--- config.mk ---
export PLATFORM = ihp-sg13g2
export DESIGN_NAME = master_spi
export DESIGN_NICKNAME = d
export VERILOG_FILES = /design/src/rtl/master_spi_pkg.sv /design/src/rtl/master_spi_clk_div.sv /design/src/rtl/master_spi.sv
export SDC_FILE = /design/constraint.sdc
export NUM_CORES = 1
export LEC_CHECK = 0
export BUFFER_PORTS_ARGS = -buffer_cell sg13g2_buf_2
export CAP_MARGIN = 30
export CORE_MARGIN = 24
export CORE_UTILIZATION = 58
export CTS_BUF_LIST = sg13g2_buf_4
export DETAILED_ROUTE_END_ITERATION = 12
export PLACE_DENSITY = 0.82
export SLEW_MARGIN = 10
export SYNTH_ARGS = -nofsm -noshare
export SYNTH_HDL_FRONTEND = slang
export SYNTH_SLANG_ARGS = --single-unit
export TNS_END_PERCENT = 50
--- constraint.sdc ---
create_clock -name clk_m -period 1.41 [get_ports clk_m]
set_clock_uncertainty 0.05 [all_clocks]
set_input_delay 0.2115 -clock clk_m [delete_from_list [all_inputs] [get_ports clk_m]]
set_output_delay 0.2115 -clock clk_m [all_outputs]
set_load 0.005 [all_outputs]
--- src/rtl/master_spi_pkg.sv ---
// Shared SPI master constants: word width and mode from the DATA_WIDTH, CPOL and CPHA defines.
// Each define falls back to its default (8, 0, 0) when the build does not provide it.
`ifndef DATA_WIDTH
`define DATA_WIDTH 8
`endif
`ifndef CPOL
`define CPOL 0
`endif
`ifndef CPHA
`define CPHA 0
`endif

package master_spi_pkg;
  localparam int unsigned DataW    = `DATA_WIDTH;
  localparam int unsigned NumEdges = 2 * DataW;
  localparam int unsigned EdgeCntW = $clog2(NumEdges) + 1;
  localparam logic        CpolVal  = (`CPOL != 0);
  localparam logic        CphaVal  = (`CPHA != 0);
endpackage

--- src/rtl/master_spi_clk_div.sv ---
// Half-period counter for the SPI master: one-cycle tick every CLK_DIV cycles while enabled.
module spi_clk_div #(
  parameter int unsigned CLK_DIV = 4
) (
  input  logic clk_m,
  input  logic rst,
  input  logic en,
  output logic tick
);
  localparam int unsigned CntW = $clog2(CLK_DIV);

  logic [CntW-1:0] cnt_q, cnt_d;

  assign tick = en && (cnt_q == CntW'(CLK_DIV - 1));

  always_comb begin
    cnt_d = cnt_q + 1'b1;
    if (!en || tick) begin
      cnt_d = '0;
    end
  end

  always_ff @(posedge clk_m or posedge rst) begin
    if (rst) begin
      cnt_q <= '0;
    end else begin
      cnt_q <= cnt_d;
    end
  end
endmodule

--- src/rtl/master_spi.sv ---
// SPI master: IDLE -> SETUP -> XFER -> HOLD -> IDLE, MSB first, mode set by CPOL/CPHA.
// Define CONT_XFER_EN to chain words back to back with ss held low.
module master_spi
  import master_spi_pkg::*;
#(
  parameter int unsigned CLK_DIV = 4
) (
  input  logic             clk_m,
  input  logic             rst,
  input  logic             start,
  input  logic [DataW-1:0] data_in_master,
  input  logic             miso,
  output logic             sclk_m,
  output logic             ss,
  output logic             mosi,
  output logic [DataW-1:0] data_out_master,
  output logic             data_valid,
  output logic             busy
);
  localparam logic [1:0] IDLE  = 2'd0;
  localparam logic [1:0] SETUP = 2'd1;
  localparam logic [1:0] XFER  = 2'd2;
  localparam logic [1:0] HOLD  = 2'd3;

  logic [1:0]          state_q, state_d;
  logic [DataW-1:0]    tx_q, tx_d, rx_q, rx_d, dout_q, dout_d;
  logic [EdgeCntW-1:0] edge_q, edge_d;
  logic                sclk_q, sclk_d, mosi_q, mosi_d, dv_q, dv_d;
  logic                tick, load, odd_edge, final_edge, sample_now, shift_now;

  spi_clk_div #(
    .CLK_DIV(CLK_DIV)
  ) u_clk_div (
    .clk_m(clk_m),
    .rst  (rst),
    .en   (busy),
    .tick (tick)
  );

  // edge_q counts completed edges, so the edge about to happen is odd when edge_q is even.
  assign odd_edge   = ~edge_q[0];
  assign final_edge = (edge_q == EdgeCntW'(NumEdges - 1));
  assign sample_now = CphaVal ? ~odd_edge : odd_edge;
  assign shift_now  = CphaVal ? odd_edge : (~odd_edge && !final_edge);

  always_comb begin
    state_d = state_q;
    tx_d    = tx_q;
    rx_d    = rx_q;
    dout_d  = dout_q;
    edge_d  = edge_q;
    sclk_d  = sclk_q;
    mosi_d  = mosi_q;
    dv_d    = 1'b0;
    load    = 1'b0;
    case (state_q)
      IDLE: begin
        if (start) begin
          load    = 1'b1;
          state_d = SETUP;
        end
      end
      SETUP: begin
        if (tick) begin
          edge_d  = '0;
          state_d = XFER;
        end
      end
      XFER: begin
        if (tick) begin
          sclk_d = ~sclk_q;
          edge_d = edge_q + 1'b1;
          if (sample_now) begin
            rx_d = {rx_q[DataW-2:0], miso};
          end
          if (shift_now) begin
            mosi_d = tx_q[DataW-1];
            tx_d   = {tx_q[DataW-2:0], 1'b0};
          end
          if (final_edge) begin
            state_d = HOLD;
          end
        end
      end
      HOLD: begin
        if (tick) begin
          dout_d  = rx_q;
          dv_d    = 1'b1;
          state_d = IDLE;
`ifdef CONT_XFER_EN
          if (start) begin
            load    = 1'b1;
            state_d = SETUP;
          end
`endif
        end
      end
      default: state_d = IDLE;
    endcase
    // CPHA=0 presents the MSB during SETUP; CPHA=1 presents it on the first edge.
    if (load) begin
      rx_d = '0;
      if (CphaVal) begin
        tx_d   = data_in_master;
        mosi_d = 1'b0;
      end else begin
        tx_d   = {data_in_master[DataW-2:0], 1'b0};
        mosi_d = data_in_master[DataW-1];
      end
    end
  end

  always_ff @(posedge clk_m or posedge rst) begin
    if (rst) begin
      state_q <= IDLE;
      tx_q    <= '0;
      rx_q    <= '0;
      dout_q  <= '0;
      edge_q  <= '0;
      sclk_q  <= CpolVal;
      mosi_q  <= 1'b0;
      dv_q    <= 1'b0;
    end else begin
      state_q <= state_d;
      tx_q    <= tx_d;
      rx_q    <= rx_d;
      dout_q  <= dout_d;
      edge_q  <= edge_d;
      sclk_q  <= sclk_d;
      mosi_q  <= mosi_d;
      dv_q    <= dv_d;
    end
  end

  assign busy            = (state_q != IDLE);
  assign ss              = (state_q == IDLE);
  assign mosi            = busy & mosi_q;
  assign sclk_m          = sclk_q;
  assign data_out_master = dout_q;
  assign data_valid      = dv_q;
endmodule
Word level (Yosys, flattened, before mapping)
Index checks and enable logic that the tools add are counted.
Storage, ports and cells
  output and inout port bits: 13
  word-level logic and storage cells: 67
  register bits after elaboration: 36
Cells by class
  bitwise operators: 2
  mux-type cells: 26
  reduce and logical (&&, ||, !) cells: 17
  equality and inequality tests: 11
  add/subtract/negate cells: 2
Operators with widths (number)
  2-to-1 mux 8 bit: 8
  2-to-1 mux 2 bit: 6
  2-to-1 mux 5 bit: 2
  one-hot mux 5 bit (2 select lines): 1
  nonzero test 2 bit: 5
  AND reduction 3 bit: 3
  2-to-1 mux 1 bit: 8
  != test 2 x 1 -> 1 bit, second input constant: 4
  one-hot mux 2 bit (4 select lines): 1
  equality test 2 bit, second input constant: 3
  adder 5 x 1 -> 5 bit, second input constant: 1
  equality test 5 x 4 -> 1 bit, second input constant: 1
  AND reduction 5 bit: 1
  != test 2 bit, second input constant: 2
  AND reduction 2 bit: 2
  adder 2 x 1 -> 2 bit, second input constant: 1
  equality test 2 x 1 -> 1 bit, second input constant: 1
  logical AND 1 bit: 2
  logical NOT 1 bit: 2
  logical NOT 2 bit: 1
  bitwise AND 1 bit: 1
  logical OR 1 bit: 1
  NOT 1 bit: 1

Logic depth before layout (Yosys ltp)
Gate-level depths: netlist of run 1.
  depth in word-level cells: 7
  gate-level depth with buffers: 7
  gate-level depth less buffers: 4

By module
From an unflattened synthesis of run 1, not the netlist that was laid out.
Second synthesis, totals
  cell total of the unflattened synthesis: 187
  area, all modules: 3142.5 um2
By module, submodules not included
  master_spi: area each 2993.7 um2, cells an instance 180, times used 1
  spi_clk_div: area each 148.8 um2, cells an instance 7, times used 1

Worst setup path after synthesis of run 1
OpenSTA, ideal clock, no wires.
  path kind: register to register
  from: reg state_q[1]
  to: reg rx_q[5]
  period minus slack after synthesis: 994 ps
  library setup time: 122 ps
  setup slack: 416 ps
  data arrival time: 822 ps
  data required time: 1238 ps
  cell stages (with the launch flop): 7
  cell sequence: dfrbpq_1 > buf_16 > inv_8 > nor4_2 > buf_8 > nand2b_1 > a21oi_1
Between the ends
  cells in the longest elaborated chain, start to end: 4
RTL lines
  start, declared: RTL line master_spi.sv:25  | logic [1:0] state_q, state_d;
  start signal, assigned: RTL line master_spi.sv:124  | state_q <= state_d;
  logical NOT 2 bit / nonzero test 2 bit (equally long branches): RTL line master_spi.sv:56, master_spi.sv:135
  2-to-1 mux 1 bit / logical AND 1 bit (equally long branches): RTL line master_spi.sv:56, master_spi_clk_div.sv:14
  != test 2 x 1 -> 1 bit (no source line) / nonzero test 2 bit (equally long branches)
  AND reduction 3 bit (no source line)
  end signal, assigned: RTL line master_spi.sv:126  | rx_q <= rx_d;
  end, declared: RTL line master_spi.sv:26  | logic [DataW-1:0] tx_q, tx_d, rx_q, rx_d, dout_q, dout_d;
Parallel ways exist; a longest one is shown, timed or not.
A chain may end at the register's enable or synchronous reset.

Worst setup path in the final report of run 1
  from: reg state_q[1]
  to: reg tx_q[3]
Between the ends
  cells in the longest elaborated chain, start to end: 4
RTL lines
  logical NOT 2 bit / nonzero test 2 bit (equally long branches): RTL line master_spi.sv:56, master_spi.sv:135
  2-to-1 mux 1 bit / logical AND 1 bit (equally long branches): RTL line master_spi.sv:56, master_spi_clk_div.sv:14
  nonzero test 2 bit (no source line)
  AND reduction 3 bit (no source line)
  end signal, assigned: RTL line master_spi.sv:125  | tx_q <= tx_d;
  end, declared: RTL line master_spi.sv:26
Parallel ways exist; a longest one is shown, timed or not.

==> results.toml, run 1 <==
[critical_path]
critPathCaptureType = "flip-flop"
path_max_fanout = 8
regToRegSetupSlack_ps = 160
crit_arrival_ps = 1290
path_class = "flip-flop to flip-flop"
ff2ff_path_depth = 4
start_kind = "flip-flop"
critPathRequiredTime_ps = 1450

[synthesis]
synth-seq-cells = 35
ys_types = 29
syn_nets = 185
synth_area_um2 = 3180
synth-seq-area-share_pct = 53.9
syn_inst = 173
avgSynthCellArea_um2 = 18.4
ys_warn_count = 1

[place]
place_inst = 203
gp_congestion = 0.485
dpl_cell_area_um2 = 3340
dp.final_hpwl_mm = 3.84
io_buffers = 24

[routing]
wirelength_mm = 5.09
via_per_inst = 6.23
drt_pass1_iterations = 4
drc = 0
drtIter0Drc = 116
drtAntennaViolNets = 0
num_vias = 1351
wire_per_inst_um = 23.5

[cts]
cts_tree = "built"
clock-sinks = 35
clk-insertion-delay-late_ps = 210
h-tree-depth = 3
cts_resized = 0
postCtsHoldBufs = 0
clkTransAtPathRegs_ps = 40
cts_buffers = 9
clockRootBuffer = "buf_4"
cts.path.max_buffers = 2
cts_setup_buffers = 0

[floorplanning]
die_h_um = 122
chipWidth_um = 122
fp.dieArea_um2 = 14900
num_tap_cells = 0
start_util_pct = 63.2
core_area_um2 = 5030
ios = 25
std_cell_rows = 18

[finish]
drive_gt1_share_pct = 20.7
final_area_um2 = 3500
fin_util_pct = 69.6
multiInputGateArea_um2 = 1190
nNetsFinal = 226
stdcell_count = 217
ff_latch_area_um2 = 1710
final_cell_mix = "35 x dfrbpq_1, 28 x buf_2, 21 x a21oi_1"
n_antenna_cell = 0
area_growth_pct = 10.0
n_fill_cell = 230
final_common_cell = "dfrbpq_1"

[power_and_ir_drop]
power.total_mw = 1.82
power_leakage_nw = 118
peakVddDrop_v = 0.00641
power.density_nw_per_um2 = 520

[grt]
antenna_found_initial = 0
grt_pass1_vias = 1418
grt_max_degree = 9
grt_pass1_wl_mm = 8.36
grt-ovfl-total = 0
track_usage_pct = 5.12

[run]
maxCapViolations = 0

[sta]
slew_viol_final = 0
max_freq_ghz = 0.798
finalSetupViolCount = 0
fin_crit_sh_pct = 88.8
drv_fanout = 0
rsz0062_at_grt = "false"
relSlewSlack_pct = 86.3
hold_viol = 0
tns_ps = 0
min_period_ps = 1250
max_slew.worst_pin.slew_ps = 343

[min_path]
hold_path_class = "primary input to flip-flop"
whs_path_depth = 3

[run_status]
run_status = "complete, no violations"
-- through the flow --
step | hold WS [ps] | setup slack, ps
floorplan | 218 | 333
global placement | 224 | 253
detailed placement | 231 | 186
CTS | 107 | 164
global route | 106 | 56.4
finish | 114 | 157
-- state kept, by name, summed over array words and instances (netlist names) --
signal	count
data_valid	1
sclk_m	1
state_q	2
mosi_q	1
rx_q	8
data_out_master	8
tx_q	7
edge_q	5
u_clk_div.cnt_q	2
-- cells in the mapped netlist, drive strengths merged --
| library cell | number | area [µm²] |
|---|---|---|
| dfrbpq | 35 | 1710 |
| a21oi | 21 | 191 |
| o21ai | 18 | 163 |
| nand2 | 17 | 134 |
| inv | 13 | 83.5 |
| buf | 12 | 194 |
| a22oi | 10 | 108 |
| mux2 | 9 | 165 |
| nand2b | 9 | 81.6 |
| and4 | 7 | 102 |
| nor2 | 4 | 32.7 |
| nor2b | 4 | 39.9 |
| and2 | 3 | 27.2 |
| xnor2 | 3 | 43.5 |
| and3 | 2 | 25.4 |
| nand3 | 2 | 18.1 |
| a21o | 1 | 12.7 |
| nand3b | 1 | 12.7 |
| nor3 | 1 | 9.07 |
| nor4 | 1 | 21.8 |
-- metal layers --
metal	vias to the layer above	share of wire [%]	GRT usage [%]	routed length, µm
Metal2	622	56	13.7	2850
Metal5	-	0	0	0
Metal1	713	-	-	-
Metal4	0	2.1	0	106
Metal3	16	42	7.51	2130
-- final cells by class --
type	instances	share of cell area (%)
clock buffers	9	3.73
clock inverters	5	0.778
multi-input cells	113	34.0
repair buffers	42	10.2
flip-flops and latches	35	49.0
inverters	13	2.38
-- power by group --
part	switching [mW]	total [mW]	internal [mW]
Combinational	0.0196	0.0340	0.0144
Clock	0.238	0.482	0.244
Sequential	0.00408	1.30	1.30
-- critical path, cell delays in order (launching register included) --
cell      delay, ps
dfrbpq_1        300
nor2b_2         170
nand3_1         310
o21ai_1         200
a22oi_1         100
-- cell families (layout without fill, tap and decap cells) --
group                     after synthesis  after routing  synth area share, %
and+or+nand+nor                        51             51                 15.9
AOI/OAI and AO/OA                      50             50                 14.9
DFF                                    35             35                 53.9
buffers and inverters                  25             69                 8.73
muxes                                   9              9                 5.19
xor gates and xnor gates                3              3                 1.37
-- path summary, 6_finish.rpt --
| kind | startpoint | end |
|---|---|---|
| max | state_q[1] | tx_q[3] |
| min | data_in_master[7] | mosi_q |
| max reg2reg | state_q[1] | tx_q[3] |
| min reg2reg | sclk_m | sclk_m |
| max in group asynchronous | rst | data_out_master[6] |
| min in group asynchronous | rst | tx_q[3] |
No activity file was read; power rests on OpenSTA's default activity.
==> run 2: changes to the inputs <==
--- a/config.mk
+++ b/config.mk
@@ -12,6 +12,8 @@
 export CTS_BUF_LIST = sg13g2_buf_4
 export DETAILED_ROUTE_END_ITERATION = 12
 export PLACE_DENSITY = 0.82
+export SETUP_SLACK_MARGIN = 0.5
+export SKIP_CTS_REPAIR_TIMING = 1
 export SLEW_MARGIN = 10
 export SYNTH_ARGS = -nofsm -noshare
 export SYNTH_HDL_FRONTEND = slang
==> run 2 against run 1 <==
Effect of this change: clock-buffer cell count unchanged; routed wire length grew 18%; first-iteration DRC count up 26%.
==> results.toml, run 2 (synthesis gave the netlist of run 1 again) <==
[floorplanning]
die_h_um = 122
start_util_pct = 63.2
num_tap_cells = 0
std_cell_rows = 18
fp.dieArea_um2 = 14900
ios = 25
chipWidth_um = 122
core_area_um2 = 5030

[critical_path]
start_kind = "flip-flop"
cp_slowest_cell = "dfrbpq_2"
critPathRequiredTime_ps = 1460
ff2ff_path_depth = 5
path_class = "flip-flop to flip-flop"
crit_chain = "buf_8, nor4_2, buf_4, nand2b_1, a21oi_2"
critPathCaptureType = "flip-flop"
critical-path-max-stage-delay_ps = 220
crit_arrival_ps = 1080
path_max_fanout = 8

[routing]
drc = 0
via_per_inst = 6.18
metal2_length_mm = 3.49
drtIter0Drc = 146
wirelength_mm = 6.02
wire_per_inst_um = 25.0
wl_metal4_um = 150
drtAntennaViolNets = 0
num_vias = 1490
wl_metal3_mm = 2.38
drt_pass1_iterations = 4

[sta]
max_slew.worst_pin.slew_ps = 265
rsz0062_at_grt = "true"
relSlewSlack_pct = 89.4
tns_ps = 0
slew_viol_final = 0
fin_crit_sh_pct = 72.7
min_period_ps = 1020
drv_fanout = 0
finalSetupViolCount = 0
hold_viol = 0
max_freq_ghz = 0.976

[run]
maxCapViolations = 0

[finish]
final_cell_mix = "31 x buf_2, 28 x dfrbpq_1, 24 x buf_1"
n_antenna_cell = 0
n_fill_cell = 188
area_growth_pct = 23.2
final_area_um2 = 3920
drive_gt1_share_pct = 36.5
nNetsFinal = 250
final_common_cell = "buf_2"

[cts]
h-tree-depth = 3
clk-insertion-delay-late_ps = 220
clkTransAtPathRegs_ps = 40
clockRootBuffer = "buf_4"
cts.path.max_buffers = 2
cts_buffers = 9
cts_tree = "built"
clock-sinks = 35

[grt]
track_usage_pct = 5.29
grt_pass1_wl_mm = 8.69
grt_max_degree = 9
grt_pass1_vias = 1401
antenna_found_initial = 0
grt-ovfl-total = 0

[place]
dpl_cell_area_um2 = 3350
gp_congestion = 0.485
io_buffers = 24
dp.final_hpwl_mm = 4.01

[run_status]
run_status = "complete, no violations"

[min_path]
whs_path_depth = 3
hold_path_class = "primary input to flip-flop"

[power_and_ir_drop]
power.density_nw_per_um2 = 465
power_leakage_nw = 103
peakVddDrop_v = 0.00404
[run 2: cell types whose count changed in the layout (fill, tap and decap cells not counted), sizes merged]
cell,delta
buf,+24
[run 2: per-stage QoR]
step / power, mW / setup WS [ps] / hold slack, ps / utilization, % / cells
after global routing: 1.87 / 317 / 97.2 / 77.9 / 241
after detailed placement: 1.35 / 200 / 233 / 66.6 / 205
after global placement: 1.35 / 248 / 223 / 66.6 / 205
after CTS: 1.82 / 186 / 97.0 / 69.8 / 219
after floorplan: 1.33 / 416 / 218 / - / 173
final: 1.82 / 385 / 104 / 77.9 / 241
[run 2: cell type report]
cell class | instances | area, µm² | share of cell area [%]
sequential | 35 | 1730 | 44.1
multi-input combinational | 113 | 1270 | 32.4
timing repair buffer | 66 | 679 | 17.3
clock buffer | 9 | 131 | 3.33
inverter | 13 | 85.3 | 2.18
clock inverter | 5 | 27.2 | 0.694
[run 2: routing by layer]
metal	share of wire (%)	GRT usage (%)	up-vias
Metal5	0	0	-
Metal4	2.5	0	0
Metal3	40	7.76	33
Metal2	58	14.2	701
Metal1	-	-	756
[run 2: path summary, 6_finish.rpt]
check / startpoint / end / slack, ps
max in group asynchronous: rst / edge_q[3] / 770
min in group asynchronous: rst / rx_q[0] / 200
worst min-delay path: data_in_master[0] / tx_q[1] / 100
worst max-delay path: state_q[0] / rx_q[2] / 390
worst min register to register: sclk_m / sclk_m / 250
worst max register to register: state_q[0] / rx_q[2] / 390
[run 2: power breakdown]
| part | internal (mW) | switching, mW |
|---|---|---|
| clock network | 0.244 | 0.238 |
| registers | 1.30 | 0.00476 |
| logic | 0.0141 | 0.0210 |
| total | 1.56 | 0.264 |
[run 2: critical path, delay by kind of cell, from the launching register on]
kind	cells	cell delay (ps)
simple gates	2	300
flops	1	220
buf+inv	2	290
compound gates	1	50
==> run 3: changes to the inputs <==
--- a/config.mk
+++ b/config.mk
@@ -8,10 +8,10 @@
 export BUFFER_PORTS_ARGS = -buffer_cell sg13g2_buf_2
 export CAP_MARGIN = 30
 export CORE_MARGIN = 24
-export CORE_UTILIZATION = 58
+export CORE_UTILIZATION = 53
 export CTS_BUF_LIST = sg13g2_buf_4
 export DETAILED_ROUTE_END_ITERATION = 12
-export PLACE_DENSITY = 0.82
+export PLACE_DENSITY = 0.79
 export SETUP_SLACK_MARGIN = 0.5
 export SKIP_CTS_REPAIR_TIMING = 1
 export SLEW_MARGIN = 10
==> constraint.sdc (replaced) <==
create_clock -name clk_m -period 0.83 [get_ports clk_m]
set_clock_uncertainty 0.05 [all_clocks]
set_input_delay 0.1245 -clock clk_m [delete_from_list [all_inputs] [get_ports clk_m]]
set_output_delay 0.1245 -clock clk_m [all_outputs]
set_load 0.005 [all_outputs]
==> run 3 against run 2 <==
Effect of this change: the flow now finishes with violations (setup timing); die area is 5.7% higher; register-to-register slack worse by 590 ps; cell count is 5.8% higher; via count is 4.6% higher; routed wire length is 7.3% higher; sequential power is 69% higher; worst hold slack worse by 88 ps; clock power is 76% higher; maximum frequency is 1.1% lower; largest power group unchanged.
==> results.toml, run 3 (synthesis gave the netlist of run 1 again) <==
[run_status]
violations = "setup timing"
run_status = "complete, but fails checks"

[sta]
max_slew.worst_pin.slew_ps = 222
max_freq_ghz = 0.965
relSlewSlack_pct = 91.2
finalSetupViolCount = 34
timing.hold.ws_ps = 15.8
drv_fanout = 0
min_period_ps = 1040
fin_crit_sh_pct = 125
tns_ps = -4800
hold_viol = 0
slew_viol_final = 0
timing.final.ws_setup_ps = -206
rsz0062_at_grt = "true"

[cts]
clk-insertion-delay-late_ps = 230
cts.path.max_buffers = 2
cts_tree = "built"
clockRootBuffer = "buf_4"
h-tree-depth = 3
cts_buffers = 9
clock-sinks = 35
clkTransAtPathRegs_ps = 50

[finish]
nNetsFinal = 262
multiInputGateArea_um2 = 1250
ff_latch_area_um2 = 1730
drive_gt1_share_pct = 39.6
final_cell_mix = "39 x buf_2, 24 x dfrbpq_1, 21 x buf_1"
area_growth_pct = 29.7
n_fill_cell = 221
n_antenna_cell = 0
final_area_um2 = 4120
stdcell_count = 255
final_common_cell = "buf_2"
fin_util_pct = 74.3

[power_and_ir_drop]
peakVddDrop_v = 0.00719
power.total_mw = 3.14
power.density_nw_per_um2 = 762
power_leakage_nw = 127

[routing]
wire_per_inst_um = 25.3
drtAntennaViolNets = 0
wl_metal4_um = 269
wl_metal3_mm = 2.55
drc = 0
num_vias = 1558
drt_pass1_iterations = 4
via_per_inst = 6.11
drtIter0Drc = 114
wirelength_mm = 6.46
metal2_length_mm = 3.60

[run]
maxCapViolations = 0

[place]
dpl_cell_area_um2 = 3600
io_buffers = 24
dp_slack_ps = -173
dp.final_hpwl_mm = 4.41
place_inst = 227
gp_congestion = 0.517

[floorplanning]
die_h_um = 125
ios = 25
std_cell_rows = 19
chipWidth_um = 125
num_tap_cells = 0
fp.dieArea_um2 = 15700
core_area_um2 = 5550
start_util_pct = 57.3

[grt]
grt_pass1_wl_mm = 9.56
grt-ovfl-total = 0
antenna_found_initial = 0
grt_pass1_vias = 1509
track_usage_pct = 5.41
grt_max_degree = 9

[critical_path]
ff2ff_path_depth = 5
critPathCaptureType = "flip-flop"
start_kind = "flip-flop"
crit_arrival_ps = 1100
critPathRequiredTime_ps = 890
path_max_fanout = 5
path_class = "flip-flop to flip-flop"

[min_path]
whs_path_depth = 3
hold_path_class = "primary input to flip-flop"
[run 3: cell types whose count changed in the layout (fill, tap and decap cells not counted), moves of 4 or more]
cell	previous run	this run
dfrbpq_2	7	11
a21oi_2	10	5
buf_2	31	39
buf_4	13	17
dfrbpq_1	28	24
a21oi_1	11	16
[run 3: per-layer routing]
metal	share of wire [%]	track usage, %
Metal4	4.2	0
Metal3	39	7.87
Metal5	0.62	0
Metal2	56	14.6
[run 3: worst paths after layout]
path	startpoint	endpoint	slack, ps
setup / recovery	state_q[1]	edge_q[4]	-210
hold / removal	data_in_master[0]	tx_q[1]	20
max in group asynchronous	rst	sclk_m	500
hold reg to reg	sclk_m	sclk_m	230
min in group asynchronous	rst	tx_q[5]	70
setup reg to reg	state_q[1]	edge_q[4]	-210
[run 3: area by class of cell]
type	instances	area share (%)
Sequential cell	35	42.1
Clock inverter	7	0.924
Clock buffer	9	3.17
Multi-Input combinational cell	113	30.3
Timing Repair Buffer	78	20.8
Inverter	13	2.73
[run 3: report_power, final]
group	total, mW	internal, mW	switching [mW]
logic	0.0740	0.0339	0.0401
registers	2.22	2.21	0.00769
clock network	0.849	0.423	0.427
total	3.14	2.67	0.474
[run 3: critical path: stages (launching register included)]
cell and delay (ps):
dfrbpq_2 220, buf_1 90, and3_1 180, nand3_1 160, o21ai_1 90, a21o_1 140
